The PDK used here is ASAP7 with modified .lib files: the timing, capacitance and power values were changed, while the .lef, .gds and wire RC files are unchanged. All results below are for the modified .lib, and differ from what the original PDK gives.

<file path="src/rtl/cpu_types_pkg.sv">
// Shared pipeline types: register selects, hazard cause encoding and the
// perf-counter width used by the hazard controller.
package cpu_types_pkg;

  localparam int HZ_PERF_W = 32;

  typedef logic [4:0] regbits_t;

  typedef enum logic [2:0] {
    HZ_NONE     = 3'd0,
    HZ_DMEM     = 3'd1,
    HZ_REDIRECT = 3'd2,
    HZ_LOADUSE  = 3'd3,
    HZ_IMISS    = 3'd4
  } hazard_cause_t;

endpackage

</file>
<file path="src/rtl/load_scoreboard.sv">
// Per-register countdown of loads still in flight after EX; hit flags an ID
// source that names a register whose load data is not yet forwardable.
module load_scoreboard #(
  parameter int NREGS    = 32,
  parameter int RW       = 5,
  parameter int LOAD_LAT = 0
) (
  input  logic          CLK,
  input  logic          nRST,
  input  logic          set,
  input  logic [RW-1:0] set_sel,
  input  logic          adv,
  input  logic [RW-1:0] rsel1,
  input  logic [RW-1:0] rsel2,
  input  logic [1:0]    used,
  output logic          hit
);

  generate
    if (LOAD_LAT > 0) begin : g_sb
      localparam int CW = $clog2(LOAD_LAT + 1);
      localparam logic [CW-1:0] LAT = CW'(LOAD_LAT);

      logic [CW-1:0] cnt [1:NREGS-1];

      // Counters only move when the load's stage advances; a fresh set wins.
      always_ff @(posedge CLK or negedge nRST) begin
        if (!nRST) begin
          for (int r = 1; r < NREGS; r++) cnt[r] <= '0;
        end else if (adv) begin
          for (int r = 1; r < NREGS; r++) begin
            if (set && set_sel == RW'(r)) cnt[r] <= LAT;
            else if (cnt[r] != '0)        cnt[r] <= cnt[r] - CW'(1);
          end
        end
      end

      always_comb begin
        hit = 1'b0;
        for (int r = 1; r < NREGS; r++) begin
          if (cnt[r] != '0 &&
              ((rsel1 == RW'(r) && used[0]) || (rsel2 == RW'(r) && used[1])))
            hit = 1'b1;
        end
      end
    end else begin : g_no_sb
      logic unused_sb;
      assign unused_sb = ^{CLK, nRST, set, set_sel, adv, rsel1, rsel2, used};
      assign hit = 1'b0;
    end
  endgenerate

endmodule

</file>
<file path="src/rtl/hazard_ctrl.sv">
// Pipeline hazard controller: priority-encodes dcache freeze, redirect flush,
// load-use stall and icache bubble. Define HAZ_PERF_EN for perf counters.
module hazard_ctrl
  import cpu_types_pkg::*;
#(
  parameter int NREGS    = 32,
  parameter int RW       = 5,
  parameter int LOAD_LAT = 0
) (
  input  logic                 CLK,
  input  logic                 nRST,
  input  logic [RW-1:0]        rsel1_id,
  input  logic [RW-1:0]        rsel2_id,
  input  logic [1:0]           rs_used_id,
  input  logic                 memread_ex,
  input  logic                 regwrite_ex,
  input  logic [RW-1:0]        wsel_ex,
  input  logic                 dmem_req,
  input  logic                 dhit,
  input  logic                 ihit,
  input  logic                 redirect_ex,
  output logic                 pc_en,
  output logic                 ifid_en,
  output logic                 ifid_flush,
  output logic                 idex_en,
  output logic                 idex_flush,
  output logic                 exmem_en,
  output logic                 memwb_en,
  output logic [2:0]           cause,
  output logic [HZ_PERF_W-1:0] perf_loaduse,
  output logic [HZ_PERF_W-1:0] perf_dmem,
  output logic [HZ_PERF_W-1:0] perf_flush
);

  hazard_cause_t cause_c;
  logic          ex_load;
  logic          ex_hz;
  logic          sb_hz;

  assign ex_load = memread_ex && regwrite_ex && (wsel_ex != '0);
  assign ex_hz   = ex_load &&
                   ((rsel1_id == wsel_ex && rs_used_id[0]) ||
                    (rsel2_id == wsel_ex && rs_used_id[1]));

  load_scoreboard #(
    .NREGS   (NREGS),
    .RW      (RW),
    .LOAD_LAT(LOAD_LAT)
  ) u_sb (
    .CLK    (CLK),
    .nRST   (nRST),
    .set    (ex_load),
    .set_sel(wsel_ex),
    .adv    (exmem_en),
    .rsel1  (rsel1_id),
    .rsel2  (rsel2_id),
    .used   (rs_used_id),
    .hit    (sb_hz)
  );

  // A frozen EX keeps its redirect, so the dcache freeze outranks it.
  always_comb begin
    pc_en      = 1'b1;
    ifid_en    = 1'b1;
    ifid_flush = 1'b0;
    idex_en    = 1'b1;
    idex_flush = 1'b0;
    exmem_en   = 1'b1;
    memwb_en   = 1'b1;
    cause_c    = HZ_NONE;
    if (!nRST) begin
      pc_en      = 1'b0;
      ifid_en    = 1'b0;
      idex_en    = 1'b0;
      exmem_en   = 1'b0;
      memwb_en   = 1'b0;
      ifid_flush = 1'b1;
      idex_flush = 1'b1;
    end else if (dmem_req && !dhit) begin
      pc_en    = 1'b0;
      ifid_en  = 1'b0;
      idex_en  = 1'b0;
      exmem_en = 1'b0;
      memwb_en = 1'b0;
      cause_c  = HZ_DMEM;
    end else if (redirect_ex) begin
      ifid_en    = 1'b0;
      ifid_flush = 1'b1;
      idex_flush = 1'b1;
      cause_c    = HZ_REDIRECT;
    end else if (ex_hz || sb_hz) begin
      pc_en      = 1'b0;
      ifid_en    = 1'b0;
      idex_flush = 1'b1;
      cause_c    = HZ_LOADUSE;
    end else if (!ihit) begin
      pc_en      = 1'b0;
      ifid_flush = 1'b1;
      cause_c    = HZ_IMISS;
    end
  end

  assign cause = cause_c;

`ifdef HAZ_PERF_EN
  logic [HZ_PERF_W-1:0] cnt_lu, cnt_dm, cnt_fl;

  always_ff @(posedge CLK or negedge nRST) begin
    if (!nRST) begin
      cnt_lu <= '0;
      cnt_dm <= '0;
      cnt_fl <= '0;
    end else begin
      if (cause_c == HZ_LOADUSE  && cnt_lu != '1) cnt_lu <= cnt_lu + HZ_PERF_W'(1);
      if (cause_c == HZ_DMEM     && cnt_dm != '1) cnt_dm <= cnt_dm + HZ_PERF_W'(1);
      if (cause_c == HZ_REDIRECT && cnt_fl != '1) cnt_fl <= cnt_fl + HZ_PERF_W'(1);
    end
  end

  assign perf_loaduse = cnt_lu;
  assign perf_dmem    = cnt_dm;
  assign perf_flush   = cnt_fl;
`else
  assign perf_loaduse = '0;
  assign perf_dmem    = '0;
  assign perf_flush   = '0;
`endif

endmodule

</file>
<file path="config.mk">
export PLATFORM = asap7
export DESIGN_NAME = hazard_ctrl
export DESIGN_NICKNAME = d
export VERILOG_FILES = /design/src/rtl/cpu_types_pkg.sv /design/src/rtl/load_scoreboard.sv /design/src/rtl/hazard_ctrl.sv
export SDC_FILE = /design/constraint.sdc
export NUM_CORES = 1
export LEC_CHECK = 0
export ABC_CLOCK_PERIOD_IN_PS = 810
export BUFFER_PORTS_ARGS = -buffer_cell BUFx2_ASAP7_75t_R
export CAP_MARGIN = 40
export CORE_MARGIN = 2
export CORE_UTILIZATION = 36
export CORNER = WC
export DETAILED_ROUTE_END_ITERATION = 10
export PLACE_DENSITY_LB_ADDON = 0.2
export REMOVE_ABC_BUFFERS = 1
export SYNTH_ARGS = -nofsm -noshare
export SYNTH_HDL_FRONTEND = slang
export SYNTH_SLANG_ARGS = --single-unit
export WC_NLDM_LIB_FILES = /design/modified/asap7sc7p5t_AO_RVT_SS_nldm_211120.lib /design/modified/asap7sc7p5t_INVBUF_RVT_SS_nldm_220122.lib /design/modified/asap7sc7p5t_OA_RVT_SS_nldm_211120.lib /design/modified/asap7sc7p5t_SIMPLE_RVT_SS_nldm_211120.lib /design/modified/asap7sc7p5t_SEQ_RVT_SS_nldm_220123.lib
</file>
<file path="constraint.sdc">
# times in ps, capacitances in fF
create_clock -name vclk -period 810
set_input_delay 162 -clock vclk [all_inputs]
set_output_delay 162 -clock vclk [all_outputs]
set_load 10 [all_outputs]
</file>
<file path="asap7_excerpts/config.mk">
# Some lines of asap7/config.mk
# The design's config.mk overrides what is set with ?=.
export DONT_USE_CELLS          = *x1p*_ASAP7* *xp*_ASAP7*
export DONT_USE_CELLS          += SDF* ICG*
export IO_PLACER_H             ?= M4
export IO_PLACER_V             ?= M5
export PLACE_DENSITY ?= 0.60
export MIN_ROUTING_LAYER       ?= M2
export MIN_CLK_ROUTING_LAYER   ?= M4
export MAX_ROUTING_LAYER       ?= M7
</file>
<file path="asap7_excerpts/tech.lef">
# Some lines of asap7/lef/asap7_tech_1x_201209.lef
LAYER M2
  TYPE ROUTING ;
  DIRECTION HORIZONTAL ;
  WIDTH 0.018 ;
  PITCH 0.045 0.036 ;
END M2
LAYER M3
  TYPE ROUTING ;
  DIRECTION VERTICAL ;
  PITCH 0.036 ;
  WIDTH 0.018 ;
END M3
LAYER M4
  TYPE ROUTING ;
  DIRECTION HORIZONTAL ;
  PITCH 0.048 ;
  WIDTH 0.024 ;
END M4
LAYER M5
  TYPE ROUTING ;
  DIRECTION VERTICAL ;
  PITCH 0.048 ;
  WIDTH 0.024 ;
END M5
LAYER M6
  TYPE ROUTING ;
  DIRECTION HORIZONTAL ;
  PITCH 0.064 ;
  WIDTH 0.032 ;
END M6
LAYER M7
  TYPE ROUTING ;
  DIRECTION VERTICAL ;
  PITCH 0.064 ;
  WIDTH 0.032 ;
  TYPE ROUTING ;
  DIRECTION VERTICAL ;
END M7
# Some lines of asap7/lef/asap7sc7p5t_28_R_1x_220121a.lef
SITE asap7sc7p5t
  CLASS CORE ;
  SIZE 0.054 BY 0.270 ;
END asap7sc7p5t
</file>
<file path="asap7_excerpts/setRC.tcl">
# Some lines of asap7/setRC.tcl
# Resistance in kohm and capacitance in fF, per um of wire. Final timing uses extracted values instead.
set_layer_rc -layer M2 -resistance 4.62311E-02 -capacitance 1.84542E-01
set_layer_rc -layer M3 -resistance 3.63251E-02 -capacitance 1.53955E-01
set_layer_rc -layer M4 -resistance 2.03083E-02 -capacitance 1.89434E-01
set_layer_rc -layer M5 -resistance 1.93005E-02 -capacitance 1.71593E-01
set_layer_rc -layer M6 -resistance 1.18619E-02 -capacitance 1.76146E-01
set_layer_rc -layer M7 -resistance 1.25311E-02 -capacitance 1.47030E-01
set_wire_rc -signal -resistance 3.23151E-02 -capacitance 1.73323E-01
set_wire_rc -clock -resistance 5.13971E-02 -capacitance 1.44549E-01
</file>
<file path="asap7_excerpts/modified/cells.lib">
/* modified .lib (not the original values) */
/* Excerpt of the modified library that the flow read. Cells: for some kinds of gate, the type with
   the most total area after synthesis (run 1). Some cells of the worst setup path after layout (run
   1) are included. Delay tables are given for some arcs of that path, cut to the rows and columns
   near its slews and loads. Of an arc's conditions, only those that set its delay on the path are
   kept. Further tables are examples, with their first few index points only. Units and nominal
   conditions, the same in each file, are given once. Other cells, attributes and tables are
   omitted. */
/* /design/modified/asap7sc7p5t_AO_RVT_SS_nldm_211120.lib (modified) */
library (asap7sc7p5t_AO_RVT_SS_nldm_211120) {
  delay_model : table_lookup;
  capacitive_load_unit (1,ff);
  leakage_power_unit : "1pW";
  time_unit : "1ps";
  voltage_unit : "1V";
  input_threshold_pct_fall : 50;
  input_threshold_pct_rise : 50;
  nom_voltage : 0.63;
  output_threshold_pct_fall : 50;
  output_threshold_pct_rise : 50;
  slew_lower_threshold_pct_fall : 10;
  slew_lower_threshold_pct_rise : 10;
  slew_upper_threshold_pct_fall : 90;
  slew_upper_threshold_pct_rise : 90;
  lu_table_template (delay_template_7x7_x1) {
    variable_1 : input_net_transition;
    variable_2 : total_output_net_capacitance;
  }
  cell (AO21x1_ASAP7_75t_R) {
    area : 0.08748;
    pin (Y) {
      direction : output;
      function : "(A1 * A2) + (B)";
      timing () {
        related_pin : "B";
        timing_sense : positive_unate;
        timing_type : combinational;
        when : "(!A1 * A2)";
        cell_fall (delay_template_7x7_x1) {
          index_1 ("5, 10, 20");
          index_2 ("0.72, 1.44");
          values ( \
            "28.4774, 32.6948", \
            "29.6264, 33.8321", \
            "31.7596, 35.9758" \
          );
        }
      }
    }
    pin (A1) {
      direction : input;
      capacitance : 0.571102;
    }
    pin (A2) {
      direction : input;
      capacitance : 0.58636;
    }
    pin (B) {
      direction : input;
      capacitance : 0.587347;
    }
  }
  cell (AOI21x1_ASAP7_75t_R) {
    area : 0.11664;
    leakage_power () {
      value : 2315.23;
    }
    pin (Y) {
      direction : output;
      function : "(!A1 * !B) + (!A2 * !B)";
    }
    pin (A1) {
      direction : input;
      capacitance : 1.14269;
    }
    pin (A2) {
      direction : input;
      capacitance : 0.982741;
    }
    pin (B) {
      direction : input;
      capacitance : 1.18365;
    }
  }
}
/* /design/modified/asap7sc7p5t_INVBUF_RVT_SS_nldm_220122.lib (modified) */
library (asap7sc7p5t_INVBUF_RVT_SS_nldm_211120) {
  lu_table_template (delay_template_7x7_x1) {
    variable_1 : input_net_transition;
    variable_2 : total_output_net_capacitance;
  }
  power_lut_template (power_template_7x7_x1) {
    variable_1 : input_transition_time;
    variable_2 : total_output_net_capacitance;
  }
  cell (BUFx2_ASAP7_75t_R) {
    area : 0.0729;
    leakage_power () {
      value : 1735.03;
    }
    pin (Y) {
      direction : output;
      function : "A";
      timing () {
        related_pin : "A";
        timing_sense : positive_unate;
        timing_type : combinational;
        cell_fall (delay_template_7x7_x1) {
          index_1 ("5, 10");
          index_2 ("1.44, 2.88");
          values ( \
            "19.66, 22.9595", \
            "20.833, 24.1218" \
          );
        }
      }
      internal_power () {
        related_pin : "A";
        rise_power (power_template_7x7_x1) {
          index_1 ("5, 10");
          index_2 ("1.44, 2.88, 5.76");
          values ( \
            "0.202662, 0.211893, 0.219117", \
            "0.199861, 0.208782, 0.216083" \
          );
        }
      }
    }
    pin (A) {
      direction : input;
      capacitance : 0.38494;
    }
  }
  cell (INVx1_ASAP7_75t_R) {
    area : 0.04374;
    leakage_power () {
      value : 1110.24;
    }
    pin (Y) {
      direction : output;
      function : "!A";
      timing () {
        related_pin : "A";
        timing_sense : negative_unate;
        timing_type : combinational;
        cell_rise (delay_template_7x7_x1) {
          index_1 ("5, 10, 20");
          index_2 ("0.72, 1.44");
          values ( \
            "9.73731, 14.3308", \
            "11.4714, 16.0966", \
            "14.9058, 19.6282" \
          );
        }
      }
      internal_power () {
        related_pin : "A";
        rise_power (power_template_7x7_x1) {
          index_1 ("5, 10");
          index_2 ("0.72, 1.44, 2.88");
          values ( \
            "0.0949196, 0.0963849, 0.0974266", \
            "0.0922062, 0.0942948, 0.0955227" \
          );
        }
      }
    }
    pin (A) {
      direction : input;
      capacitance : 0.572978;
    }
  }
}
/* /design/modified/asap7sc7p5t_OA_RVT_SS_nldm_211120.lib (modified) */
library (asap7sc7p5t_OA_RVT_SS_nldm_211120) {
  lu_table_template (delay_template_7x7_x1) {
    variable_1 : input_net_transition;
    variable_2 : total_output_net_capacitance;
  }
  cell (OA21x2_ASAP7_75t_R) {
    area : 0.10206;
    leakage_power () {
      value : 3893.26;
    }
    pin (Y) {
      direction : output;
      function : "(A1 * B) + (A2 * B)";
      timing () {
        related_pin : "A1";
        timing_sense : positive_unate;
        timing_type : combinational;
        cell_rise (delay_template_7x7_x1) {
          index_1 ("5, 10");
          index_2 ("1.44, 2.88");
          values ( \
            "19.3263, 23.0397", \
            "20.3062, 24.0247" \
          );
        }
      }
    }
    pin (A1) {
      direction : input;
      capacitance : 0.384754;
    }
    pin (A2) {
      direction : input;
      capacitance : 0.407193;
    }
    pin (B) {
      direction : input;
      capacitance : 0.398706;
    }
  }
}
/* /design/modified/asap7sc7p5t_SIMPLE_RVT_SS_nldm_211120.lib (modified) */
library (asap7sc7p5t_SIMPLE_RVT_SS_nldm_211120) {
  lu_table_template (delay_template_7x7_x1) {
    variable_1 : input_net_transition;
    variable_2 : total_output_net_capacitance;
  }
  power_lut_template (power_template_7x7_x1) {
    variable_1 : input_transition_time;
    variable_2 : total_output_net_capacitance;
  }
  cell (AND2x2_ASAP7_75t_R) {
    area : 0.08748;
    leakage_power () {
      value : 2710.15;
    }
    pin (Y) {
      direction : output;
      function : "(A * B)";
      timing () {
        related_pin : "A";
        timing_sense : positive_unate;
        timing_type : combinational;
        cell_rise (delay_template_7x7_x1) {
          index_1 ("5, 10");
          index_2 ("1.44, 2.88, 5.76");
          values ( \
            "18.6989, 22.4482, 29.0519", \
            "19.6411, 23.3886, 29.9969" \
          );
        }
      }
    }
    pin (A) {
      direction : input;
      capacitance : 0.483296;
    }
    pin (B) {
      direction : input;
      capacitance : 0.529619;
    }
  }
  cell (NAND2x1_ASAP7_75t_R) {
    area : 0.08748;
    leakage_power () {
      value : 1642.04;
    }
    pin (Y) {
      direction : output;
      function : "(!A) + (!B)";
      timing () {
        related_pin : "A";
        timing_sense : negative_unate;
        timing_type : combinational;
        cell_rise (delay_template_7x7_x1) {
          index_1 ("20, 40");
          index_2 ("2.88, 5.76");
          values ( \
            "21.0645, 32.4122", \
            "25.6916, 36.8152" \
          );
        }
      }
    }
    pin (A) {
      direction : input;
      capacitance : 0.73067;
    }
    pin (B) {
      direction : input;
      capacitance : 0.730311;
    }
  }
  cell (OR4x1_ASAP7_75t_R) {
    area : 0.10206;
    leakage_power () {
      value : 1239.54;
    }
    pin (Y) {
      direction : output;
      function : "(A) + (B) + (C) + (D)";
      timing () {
        related_pin : "C";
        timing_sense : positive_unate;
        timing_type : combinational;
        cell_fall (delay_template_7x7_x1) {
          index_1 ("5, 10, 20");
          index_2 ("0.72, 1.44, 2.88, 5.76");
          values ( \
            "38.523, 42.8878, 49.8644, 61.3905", \
            "39.2139, 43.5707, 50.5364, 62.0756", \
            "40.5034, 44.8552, 51.8232, 63.3606" \
          );
        }
      }
    }
    pin (A) {
      direction : input;
      capacitance : 0.565068;
    }
    pin (B) {
      direction : input;
      capacitance : 0.520078;
    }
    pin (C) {
      direction : input;
      capacitance : 0.51597;
    }
    pin (D) {
      direction : input;
      capacitance : 0.535445;
    }
  }
  cell (TIELOx1_ASAP7_75t_R) {
    area : 0.04374;
    leakage_power () {
      value : 2.19871;
    }
    pin (L) {
      direction : output;
      function : "0";
    }
  }
  cell (XOR2x2_ASAP7_75t_R) {
    area : 0.16038;
    leakage_power () {
      value : 3225.7;
    }
    pin (Y) {
      direction : output;
      function : "(A * !B) + (!A * B)";
      timing () {
        related_pin : "A";
        timing_sense : positive_unate;
        timing_type : combinational;
        when : "!B";
        cell_fall (delay_template_7x7_x1) {
          index_1 ("10, 20");
          index_2 ("1.44, 2.88");
          values ( \
            "22.204, 25.2125", \
            "23.736, 26.7438" \
          );
        }
      }
      internal_power () {
        related_pin : "B";
        when : "!A";
        rise_power (power_template_7x7_x1) {
          index_1 ("5, 10, 20");
          index_2 ("1.44, 2.88");
          values ( \
            "0.242632, 0.250054", \
            "0.241143, 0.248265", \
            "0.239129, 0.245968" \
          );
        }
      }
    }
    pin (A) {
      direction : input;
      capacitance : 0.618496;
    }
    pin (B) {
      direction : input;
      capacitance : 0.657844;
    }
  }
}
</file>
Results with the modified .lib:
-- Yosys cells after proc, flatten, opt, wreduce, memory -nomap -nowiden
Index checks and enable logic that the tools add are counted.
- bits in registers: 0
- output and inout bits: 106
- bits of input ports: 25
- word-level logic and storage cells: 36
- equality and inequality tests: 2
- reduce and logical (&&, ||, !) cells: 9
- mux-type cells: 25
- operators with widths (kind ; number):
    2-to-1 mux 1 bit ; 20
    2-to-1 mux 3 bit ; 5
    == test 5 bit ; 2
    logical AND 1 bit ; 6
    nonzero test 5 bit ; 1
    logical NOT 1 bit ; 1
    logical OR 1 bit ; 1

-- Logic depth before layout (Yosys ltp)
Gate-level depths: netlist (run 1).
- word-level depth: 8
- depth in mapped cells: 6
- gate-level depth less buffers: 5

-- Cells and area by module
Synthesis (run 1) repeated with hierarchy kept, for this count alone.
- cell total of the unflattened synthesis: 141
- area, all modules: 11.737 um^2
- modules (own cells, without submodules) (module ; instances ; seq. area each (um^2) ; area an instance (um^2) ; cells an instance):
    hazard_ctrl ; 1 ; 0.000 ; 11.620 ; 139
    load_scoreboard ; 1 ; 0.000 ; 0.117 ; 2

-- Worst setup path before layout (run 1)
Ideal clock, no wire load.
- path kind: input-to-output
- start: input port dhit
- end: output port idex_flush
- path slack: 273.7 ps
- buffers on the path: 0
- data arrival time: 374.3 ps
- stages: 3
- data required time: 648.0 ps
- cell sequence: INVx1 > AOI21x1 > AO221x2
- longest elaborated chain between the ends: 4
- RTL lines (what ; line ; text):
    from (decl) ; hazard_ctrl.sv:19 ; input logic dhit,
    logical NOT 1 bit ; hazard_ctrl.sv:79 ; end else if (dmem_req && !dhit) begin
    logical AND 1 bit ; hazard_ctrl.sv:79 ;
    2-to-1 mux 1 bit ; hazard_ctrl.sv:79 ;
    2-to-1 mux 1 bit ; hazard_ctrl.sv:71 ; if (!nRST) begin
    to (decl) ; hazard_ctrl.sv:26 ; output logic idex_flush,
Every way passes these cells.

-- Final worst setup path (run 1)
- start: input port wsel_ex[3]
- end: output port idex_flush
- longest elaborated chain between the ends: 8
- elaborated cells between the ends (all ways): 12
- those cells by class: 2 x eq/ne; 4 x mux; 6 x reduce/logical
- RTL lines (what ; line ; text):
    from (decl) ; hazard_ctrl.sv:17 ; input logic [RW-1:0] wsel_ex,
    == test 5 bit (on tied branches) ; hazard_ctrl.sv:42, hazard_ctrl.sv:43 ;
    logical AND 1 bit (on tied branches) ; hazard_ctrl.sv:42, hazard_ctrl.sv:43 ;
    logical OR 1 bit ; hazard_ctrl.sv:42 ; ((rsel1_id == wsel_ex && rs_used_id[0]) ||
    logical AND 1 bit (*) ; hazard_ctrl.sv:41 ; assign ex_hz = ex_load &&
    2-to-1 mux 1 bit (*) ; hazard_ctrl.sv:91 ; end else if (ex_hz || sb_hz) begin
    2-to-1 mux 1 bit (*) ; hazard_ctrl.sv:86 ; end else if (redirect_ex) begin
    2-to-1 mux 1 bit (*) ; hazard_ctrl.sv:79 ;
    2-to-1 mux 1 bit (*) ; hazard_ctrl.sv:71 ;
Every way passes the cells marked *; elsewhere a longest branch is shown, timed or not.

-- Use of the excerpt's cells after synthesis (run 1)
- instances and area (library cell ; number ; total area (um^2)):
    BUFx2 ; 98 ; 7.144
    XOR2x2 ; 7 ; 1.123
    INVx1 ; 7 ; 0.306
    AND2x2 ; 3 ; 0.262
    AOI21x1 ; 2 ; 0.233
    OA21x2 ; 2 ; 0.204
    OR4x1 ; 2 ; 0.204
    AO21x1 ; 2 ; 0.175
    NAND2x1 ; 2 ; 0.175
    TIELOx1 ; 1 ; 0.044
    types not in the excerpt (11) ; 13 ; 1.618
    all cells ; 139 ; 11.489

-- Cell delays on the worst setup path of the routed design (run 1)
With extracted wires. A load is pins plus wire; the timer also models wire resistance, so a delay can differ from the table's value at that load.
- path kind: input-to-output
- arrival at the input port: 162.0 ps
- arcs (library cell ; pins ; edges ; input wire delay (ps) ; slew at the input (ps) ; fanout ; load (fF) ; cell delay (ps)):
    BUFx2 ; A to Y ; fall to fall ; 0.0 ; 0.1 ; 3 ; 2.11 ; 20.0
    XOR2x2 ; A to Y ; fall to fall ; 0.1 ; 13.1 ; 1 ; 0.72 ; 21.2
    AO21x1 ; B to Y ; fall to fall ; 0.1 ; 8.1 ; 1 ; 0.56 ; 28.3
    OR4x1 ; C to Y ; fall to fall ; 0.0 ; 12.3 ; 2 ; 1.56 ; 44.4
    NAND2x1 ; A to Y ; fall to rise ; 0.1 ; 21.7 ; 4 ; 3.26 ; 22.9
    AO221x2 ; B1 to Y ; rise to rise ; 0.2 ; 35.4 ; 1 ; 0.55 ; 42.3
    BUFx2 ; A to Y ; rise to rise ; 0.0 ; 16.9 ; 1 ; 10.29 ; 40.8
- data arrival time: 383.6 ps
- data required time: 648.0 ps
- path slack: 264.4 ps

Results with the modified .lib:
==> results of run 1 <==
[final timing paths]
kind	endpoint	startpoint	slack [ps]
min	cause[2]	ihit	400
max	idex_flush	wsel_ex[3]	264
[cell usage in the layout, fill, tap and decap left out]
cell type | netlist | routed
AND4x1 | 1 | 1
TIELOx1 | 1 | 96
AO21x1 | 2 | 2
INVx1 | 7 | 7
XNOR2x2 | 2 | 2
AND2x2 | 3 | 3
AO32x2 | 1 | 1
AO22x2 | 1 | 1
AO32x1 | 1 | 1
OAI21x1 | 1 | 1
NAND2x1 | 2 | 2
OR3x1 | 1 | 1
XOR2x2 | 7 | 7
BUFx2 | 98 | 34
OR5x1 | 1 | 1
OA21x2 | 2 | 2
AOI21x1 | 2 | 2
AND3x1 | 2 | 2
OR4x1 | 2 | 2
AO221x2 | 1 | 1
[cell usage after synthesis]
cell type,n,area share
AO32x1,1,0.010
INVx1,7,0.027
NAND2x1,2,0.015
AND3x1,2,0.015
XOR2x2,7,0.098
OAI21x1,1,0.010
OA21x2,2,0.018
AO22x2,1,0.013
TIELOx1,1,0.0038
AO221x2,1,0.014
AOI21x1,2,0.020
AND4x1,1,0.0089
OR4x1,2,0.018
BUFx2,98,0.62
BUFx6f,1,0.013
AND2x2,3,0.023
AO21x1,2,0.015
XNOR2x2,2,0.028
OR5x1,1,0.010
OR3x1,1,0.0076
AO32x2,1,0.011
[kinds of logic after synthesis]
kind of cell	count (synthesis)
other cells	1
simple gates	12
xor+xnor	9
buf+inv	106
compound gates	11
[routing by layer]
layer  vias to the layer above  track usage  routed length [um]
M7                           -            0                   0
M6                           0            0                   0
M5                           0       0.0213                  56
M4                          65       0.0451                  74
M3                         132       0.0858                 141
M2                         313       0.0667                 117
M1                         304            -                   -
[metrics by stage]
step                      hold WS, ps  worst slack, ps  cells  total power, W  cell area, um2
after global routing              403              259    209       0.0000357            12.0
after detailed placement          401              263    209       0.0000343            12.0
after floorplan                   361              128    135       0.0000305            8.35
after global placement            401              264    209       0.0000342            12.0
final                             400              264    209       0.0000348            12.0
after CTS                         401              262    209       0.0000343            12.0
[area by class of cell]
cell class | count | area (um2)
timing repair buffer | 34 | 2.48
tie | 96 | 4.20
tap | 40 | 1.17
inverter | 7 | 0.306
multi-input combinational | 32 | 3.85
fill | 183 | 18.0
[where the power goes]
| group | switching [W] | internal [W] | total [W] | leakage, nW |
|---|---|---|---|---|
| combinational | 0.0000289 | 0.00000579 | 0.0000348 | 86.8 |
| clock | 0 | 0 | 0 | 0 |
| sequential | 0 | 0 | 0 | 0 |
| total | 0.0000289 | 0.00000579 | 0.0000348 | 86.8 |
==> results.toml, run 1 <==
[final_layout]
layout.nets = 196
n_clock_buffer = 0
antennaDiodeCount = 0
ff_latch_area_um2 = 0
syn_to_final_growth_pct = 4.44
drive_gt1_frac = 0.302
flops_and_latches = 0
fin_util = 0.400

[yosys]
syn_area_per_cell_um2 = 0.0827
synthXorXnorAreaFrac = 0.126
synth-compound-area-share = 0.112
synth_comb_area_leader = "buffers and inverters"
synth_fa_ha_area_frac = 0
seq_area_frac_synth = 0
synthCells = 139
syn_area_um2 = 11.5
yosysWarningCount = 1
synth_cell_types = 21
synth_simple_gate_area_frac = 0.0977

[power_and_ir_drop]
power_density_nw_per_um2 = 2900
power_leakage_nw = 86.8
peakVddDrop_mv = 1.29

[grt]
grt_overflow = 0
grt_max_degree = 10
first_global_vias = 886
gr-usage-all-layers = 0.0442
grt_pass1_wl_um = 520

[sta]
fin_crit_ps = 546
setup_viol = 0
hold_viol_final = 0
worst_slew_pin_slew_ps = 74.0
max_clock_freq_mhz = 1830
slew_headroom = 0.769
maxSlewViolCount = 0
post-route-period-util = 0.674
rsz0062_at_grt = "no"
tns_ps = 0

[routing]
ant_nets = 0
drt_first_pass_iters = 2
vias = 814
wl_um = 389
drt_iter0_drc = 7
wl_per_cell_um = 1.86
drcViolationCount = 0
avgViaCountPerCell = 3.89

[clocking]
post-cts-setup-buffers = 0
ctsResizeCount = 0
cts_hold_buf = 0

[run_status]
status = "finished clean"

[worst_setup_path]
crit_type = "in -> out"
crit_slowest_cell = "OR4x1"
cp_cell_sequence = "BUFx2 > XOR2x2 > AO21x1 > OR4x1 > NAND2x1 > AO221x2 > BUFx2"
arrival_ps = 384
cp_common_cell = "BUFx2"
crit_family = "compound AO/OA/AOI/OAI gates"
path_depth = 7
cp_data_required_time_ps = 648
worst_path_largest_cell_delay_ps = 44
crit_path_max_fanout = 4
cp-start-kind = "input port"
end_kind = "primary output"
timing.critical_path.buf_inv = 2

[placed_design]
dpl.hpwl_um = 386
gp_congestion = 0.519
port_buffers = 34

[die]
die_x_um = 9.65
die_y_um = 9.65
core_area_um2 = 30.0
io_pins = 131
initial_core_util = 0.383
die_area_um2 = 93.1
rows = 20

[min_path]
holdPathStages = 4
hold_path.class = "in -> out"

[run]
max_cap_viol_count = 0
No activity file was read; power rests on OpenSTA's default activity.
==> inputs of run 2 (changes only) <==
--- a/config.mk
+++ b/config.mk
@@ -5,11 +5,11 @@
 export SDC_FILE = /design/constraint.sdc
 export NUM_CORES = 1
 export LEC_CHECK = 0
-export ABC_CLOCK_PERIOD_IN_PS = 810
+export ABC_CLOCK_PERIOD_IN_PS = 470
 export BUFFER_PORTS_ARGS = -buffer_cell BUFx2_ASAP7_75t_R
 export CAP_MARGIN = 40
 export CORE_MARGIN = 2
-export CORE_UTILIZATION = 36
+export CORE_UTILIZATION = 30
 export CORNER = WC
 export DETAILED_ROUTE_END_ITERATION = 10
 export PLACE_DENSITY_LB_ADDON = 0.2
==> constraint.sdc (replaced) <==
# times in ps, capacitances in fF
create_clock -name vclk -period 470
set_input_delay 94 -clock vclk [all_inputs]
set_output_delay 94 -clock vclk [all_outputs]
set_load 10 [all_outputs]
Results with the modified .lib:
==> run 2 against run 1 <==
Clock-buffer cell count is the same. Highest routed layer unchanged. Hold slack lost 140 ps. Via count shrank 0.74%. Non-clock buffer count is the same. Power grew 72%. Sequential share of layout area is the same. Flip-flop and latch count is the same. Critical path depth is the same. Critical endpoint unchanged. Final area grew 0.97%.
==> results.toml, run 2 (synthesis gave the netlist of run 1 again) <==
[final_layout]
drive_gt1_frac = 0.302
fin_cells = 213
n_clock_buffer = 0
nFillCells = 203
syn_to_final_growth_pct = 5.46
ff_latch_area_um2 = 0
final_cell_mix = "TIELOx1 (96), BUFx2 (34), INVx1 (7), XOR2x2 (7), AND2x2 (3)"
fin_util = 0.334
multi_input_area_um2 = 3.85
layout.nets = 196
antennaDiodeCount = 0
stdcell_area_um2 = 12.1
final_common_cell = "TIELOx1"
flops_and_latches = 0

[placed_design]
dpl.hpwl_um = 383
place_ws_ps = 59.8
port_buffers = 34
gp_congestion = 0.516
placed_cells = 213
placed_cell_area_um2 = 12.1

[worst_setup_path]
cp-start-kind = "input port"
arrival_ps = 315
timing.critical_path.buf_inv = 2
cp_cell_sequence = "BUFx2 > XOR2x2 > AO21x1 > OR4x1 > NAND2x1 > AO221x2 > BUFx2"
crit_type = "in -> out"
crit_path_max_fanout = 4
end_kind = "primary output"
cp_data_required_time_ps = 376
crit_family = "compound AO/OA/AOI/OAI gates"
cp_common_cell = "BUFx2"
worst_path_largest_cell_delay_ps = 44
crit_slowest_cell = "OR4x1"

[sta]
fin_crit_ps = 409
setup_ws_ps = 61.5
hold_viol_final = 0
rsz0062_at_grt = "no"
worst_slew_pin_slew_ps = 74.9
post-route-period-util = 0.869
max_clock_freq_mhz = 2450
maxSlewViolCount = 0
slew_headroom = 0.766
tns_ps = 0
setup_viol = 0

[power_and_ir_drop]
power_leakage_nw = 86.8
power.share.clock = 0
combPwrFrac = 1.000
intPower_w = 0.00000998
peakVddDrop_mv = 1.10
power_density_nw_per_um2 = 4940
power_switching_share = 0.832
p_sw_w = 0.0000498
power_frac_seq = 0

[die]
die_x_um = 10.2
core_area_um2 = 36.2
rows = 22
die_area_um2 = 104
die_y_um = 10.2
initial_core_util = 0.317
io_pins = 131

[routing]
drt_iter0_drc = 6
wl_um = 383
avgViaCountPerCell = 3.79
drcViolationCount = 0
vias = 808
wl_per_cell_um = 1.80
ant_nets = 0
drt_first_pass_iters = 3

[clocking]
ctsResizeCount = 0
post-cts-setup-buffers = 0
cts_hold_buf = 0

[grt]
grt_overflow = 0
first_global_vias = 856
grt_max_degree = 10
grt_pass1_wl_um = 523
gr-usage-all-layers = 0.0397

[run]
max_cap_viol_count = 0

[run_status]
status = "finished clean"

[min_path]
hold_path.class = "in -> out"
## run 2: cell counts in the layout (fill, tap and decap cells not counted)
Identical to the previous run, type by type.
## run 2: cell type report
cell class / count / area share
inverters: 7 / 0.0253
multi-input cells: 32 / 0.318
well taps: 44 / 0.106
tie cells: 96 / 0.347
repair buffers: 34 / 0.205
## run 2: power groups by stage
stage,clock network (W),registers [W],logic [W]
detailed placement,0,0,0.0000590
global placement,0,0,0.0000589
CTS,0,0,0.0000590
floorplan,0,0,0.0000526
finish,0,0,0.0000599
global route,0,0,0.0000614
## run 2: worst min-delay path: stages
cell and delay [ps]:
BUFx2 16, INVx1 9, AND4x1 14, BUFx2 36
## run 2: metal layers
| metal | GRT usage | vias up | routed length [um] | part of all wire |
|---|---|---|---|---|
| M7 | 0 | - | 0 | 0 |
| M6 | 0 | 0 | 0 | 0 |
| M5 | 0.0181 | 0 | 51 | 0.13 |
| M4 | 0.0456 | 66 | 85 | 0.22 |
| M3 | 0.0745 | 132 | 140 | 0.37 |
| M2 | 0.0594 | 306 | 105 | 0.27 |
| M1 | - | 304 | - | - |
## run 2: through the flow
step | hold WS [ps] | power, W
after floorplan | 225 | 0.0000526
after CTS | 265 | 0.0000590
after detailed placement | 265 | 0.0000590
final | 264 | 0.0000599
after global placement | 265 | 0.0000589
after global routing | 267 | 0.0000614
## run 2: path summary, 6_finish.rpt
check,depth (start not counted),endpoint,start,slack (ps)
min,4,cause[2],ihit,264
max,7,idex_flush,wsel_ex[3],61
==> inputs of run 3 (changes only) <==
--- a/config.mk
+++ b/config.mk
@@ -13,7 +13,6 @@
 export CORNER = WC
 export DETAILED_ROUTE_END_ITERATION = 10
 export PLACE_DENSITY_LB_ADDON = 0.2
-export REMOVE_ABC_BUFFERS = 1
 export SYNTH_ARGS = -nofsm -noshare
 export SYNTH_HDL_FRONTEND = slang
 export SYNTH_SLANG_ARGS = --single-unit
Results with the modified .lib:
==> run 3 against run 2 <==
Utilization unchanged. Die area unchanged. Critical path depth unchanged. Via count increased by 2.1%. Power decreased by 0.10%. Wire length increased by 2.1%. Setup slack improved by 0.64 ps. Flip-flop and latch count unchanged. Combinational power about the same. Sequential share of layout area unchanged. First-iteration DRC count decreased by 33%. Highest routed layer unchanged.
==> results.toml, run 3 (synthesis gave the netlist of run 1 again) <==
[routing]
wl_um = 391
wl_per_cell_um = 1.84
drcViolationCount = 0
vias = 825
drt_iter0_drc = 4
avgViaCountPerCell = 3.87
ant_nets = 0
drt_first_pass_iters = 2

[worst_setup_path]
cp_common_cell = "BUFx2"
cp_cell_sequence = "BUFx2 > XOR2x2 > AO21x1 > OR4x1 > NAND2x1 > AO221x2 > BUFx2"
arrival_ps = 314
crit_path_max_fanout = 4
cp-start-kind = "input port"
end_kind = "primary output"
worst_path_largest_cell_delay_ps = 44
timing.critical_path.buf_inv = 2
crit_type = "in -> out"
crit_family = "compound AO/OA/AOI/OAI gates"
cp_data_required_time_ps = 376
crit_slowest_cell = "OR4x1"

[die]
core_area_um2 = 36.2
die_area_um2 = 104
initial_core_util = 0.317
die_x_um = 10.2
die_y_um = 10.2
rows = 22
io_pins = 131

[grt]
gr-usage-all-layers = 0.0409
grt_pass1_wl_um = 532
first_global_vias = 850
grt_max_degree = 10
grt_overflow = 0

[sta]
post-route-period-util = 0.868
fin_crit_ps = 408
rsz0062_at_grt = "no"
hold_viol_final = 0
setup_viol = 0
tns_ps = 0
slew_headroom = 0.768
maxSlewViolCount = 0
worst_slew_pin_slew_ps = 74.1
max_clock_freq_mhz = 2450

[clocking]
post-cts-setup-buffers = 0
cts_hold_buf = 0
ctsResizeCount = 0

[final_layout]
fin_util = 0.334
ff_latch_area_um2 = 0
drive_gt1_frac = 0.302
final_common_cell = "TIELOx1"
layout.nets = 196
final_cell_mix = "TIELOx1 (96), BUFx2 (34), INVx1 (7), XOR2x2 (7), AND2x2 (3)"
n_clock_buffer = 0
flops_and_latches = 0
syn_to_final_growth_pct = 5.46
antennaDiodeCount = 0
nFillCells = 215

[placed_design]
dpl.hpwl_um = 386
gp_congestion = 0.516
port_buffers = 34

[power_and_ir_drop]
peakVddDrop_mv = 0.987
power_leakage_nw = 86.8
power_density_nw_per_um2 = 4940

[run]
max_cap_viol_count = 0

[run_status]
status = "finished clean"

[min_path]
hold_path.class = "in -> out"
## run 3: final timing paths
| check | startpoint | endpoint | slack (ps) | cells past startpoint |
|---|---|---|---|---|
| worst max-delay path | wsel_ex[3] | idex_flush | 62 | 7 |
| worst min-delay path | ihit | cause[2] | 263 | 4 |
## run 3: final cells by class
type                       count  area [um2]  area share
inverter                       7       0.306      0.0253
multi-input combinational     32        3.85       0.318
tap                           44        1.28       0.106
tie                           96        4.20       0.347
timing repair buffer          34        2.48       0.205
## run 3: per-stage QoR
| step | setup slack, ps | total power (W) | instance area (um2) | hold WS [ps] | std cells |
|---|---|---|---|---|---|
| final | 62.1 | 0.0000598 | 12.1 | 263 | 213 |
| after global routing | 53.6 | 0.0000615 | 12.1 | 265 | 213 |
| after CTS | 60.3 | 0.0000590 | 12.1 | 264 | 213 |
| after detailed placement | 60.3 | 0.0000590 | 12.1 | 264 | 213 |
| after global placement | 61.4 | 0.0000589 | 12.1 | 264 | 213 |
| after floorplan | 69.7 | 0.0000681 | 15.6 | 226 | 234 |
## run 3: tightest hold or removal path, delay by kind of cell
| family | cells | cell delay (ps) |
|---|---|---|
| buffers and inverters | 3 | 60 |
| and+or+nand+nor | 1 | 13 |
## run 3: per-layer routing
| metal | up-vias | GRT usage | routed length [um] |
|---|---|---|---|
| M1 | 304 | - | - |
| M2 | 317 | 0.0645 | 109 |
| M3 | 136 | 0.0723 | 141 |
| M4 | 68 | 0.0484 | 91 |
| M5 | 0 | 0.0189 | 50 |
| M6 | 0 | 0 | 0 |
| M7 | - | 0 | 0 |
## run 3: power breakdown
part | total [W] | internal [W] | switching (W)
Clock | 0 | 0 | 0
Combinational | 0.0000598 | 0.00000998 | 0.0000498
Sequential | 0 | 0 | 0
Total | 0.0000598 | 0.00000998 | 0.0000498
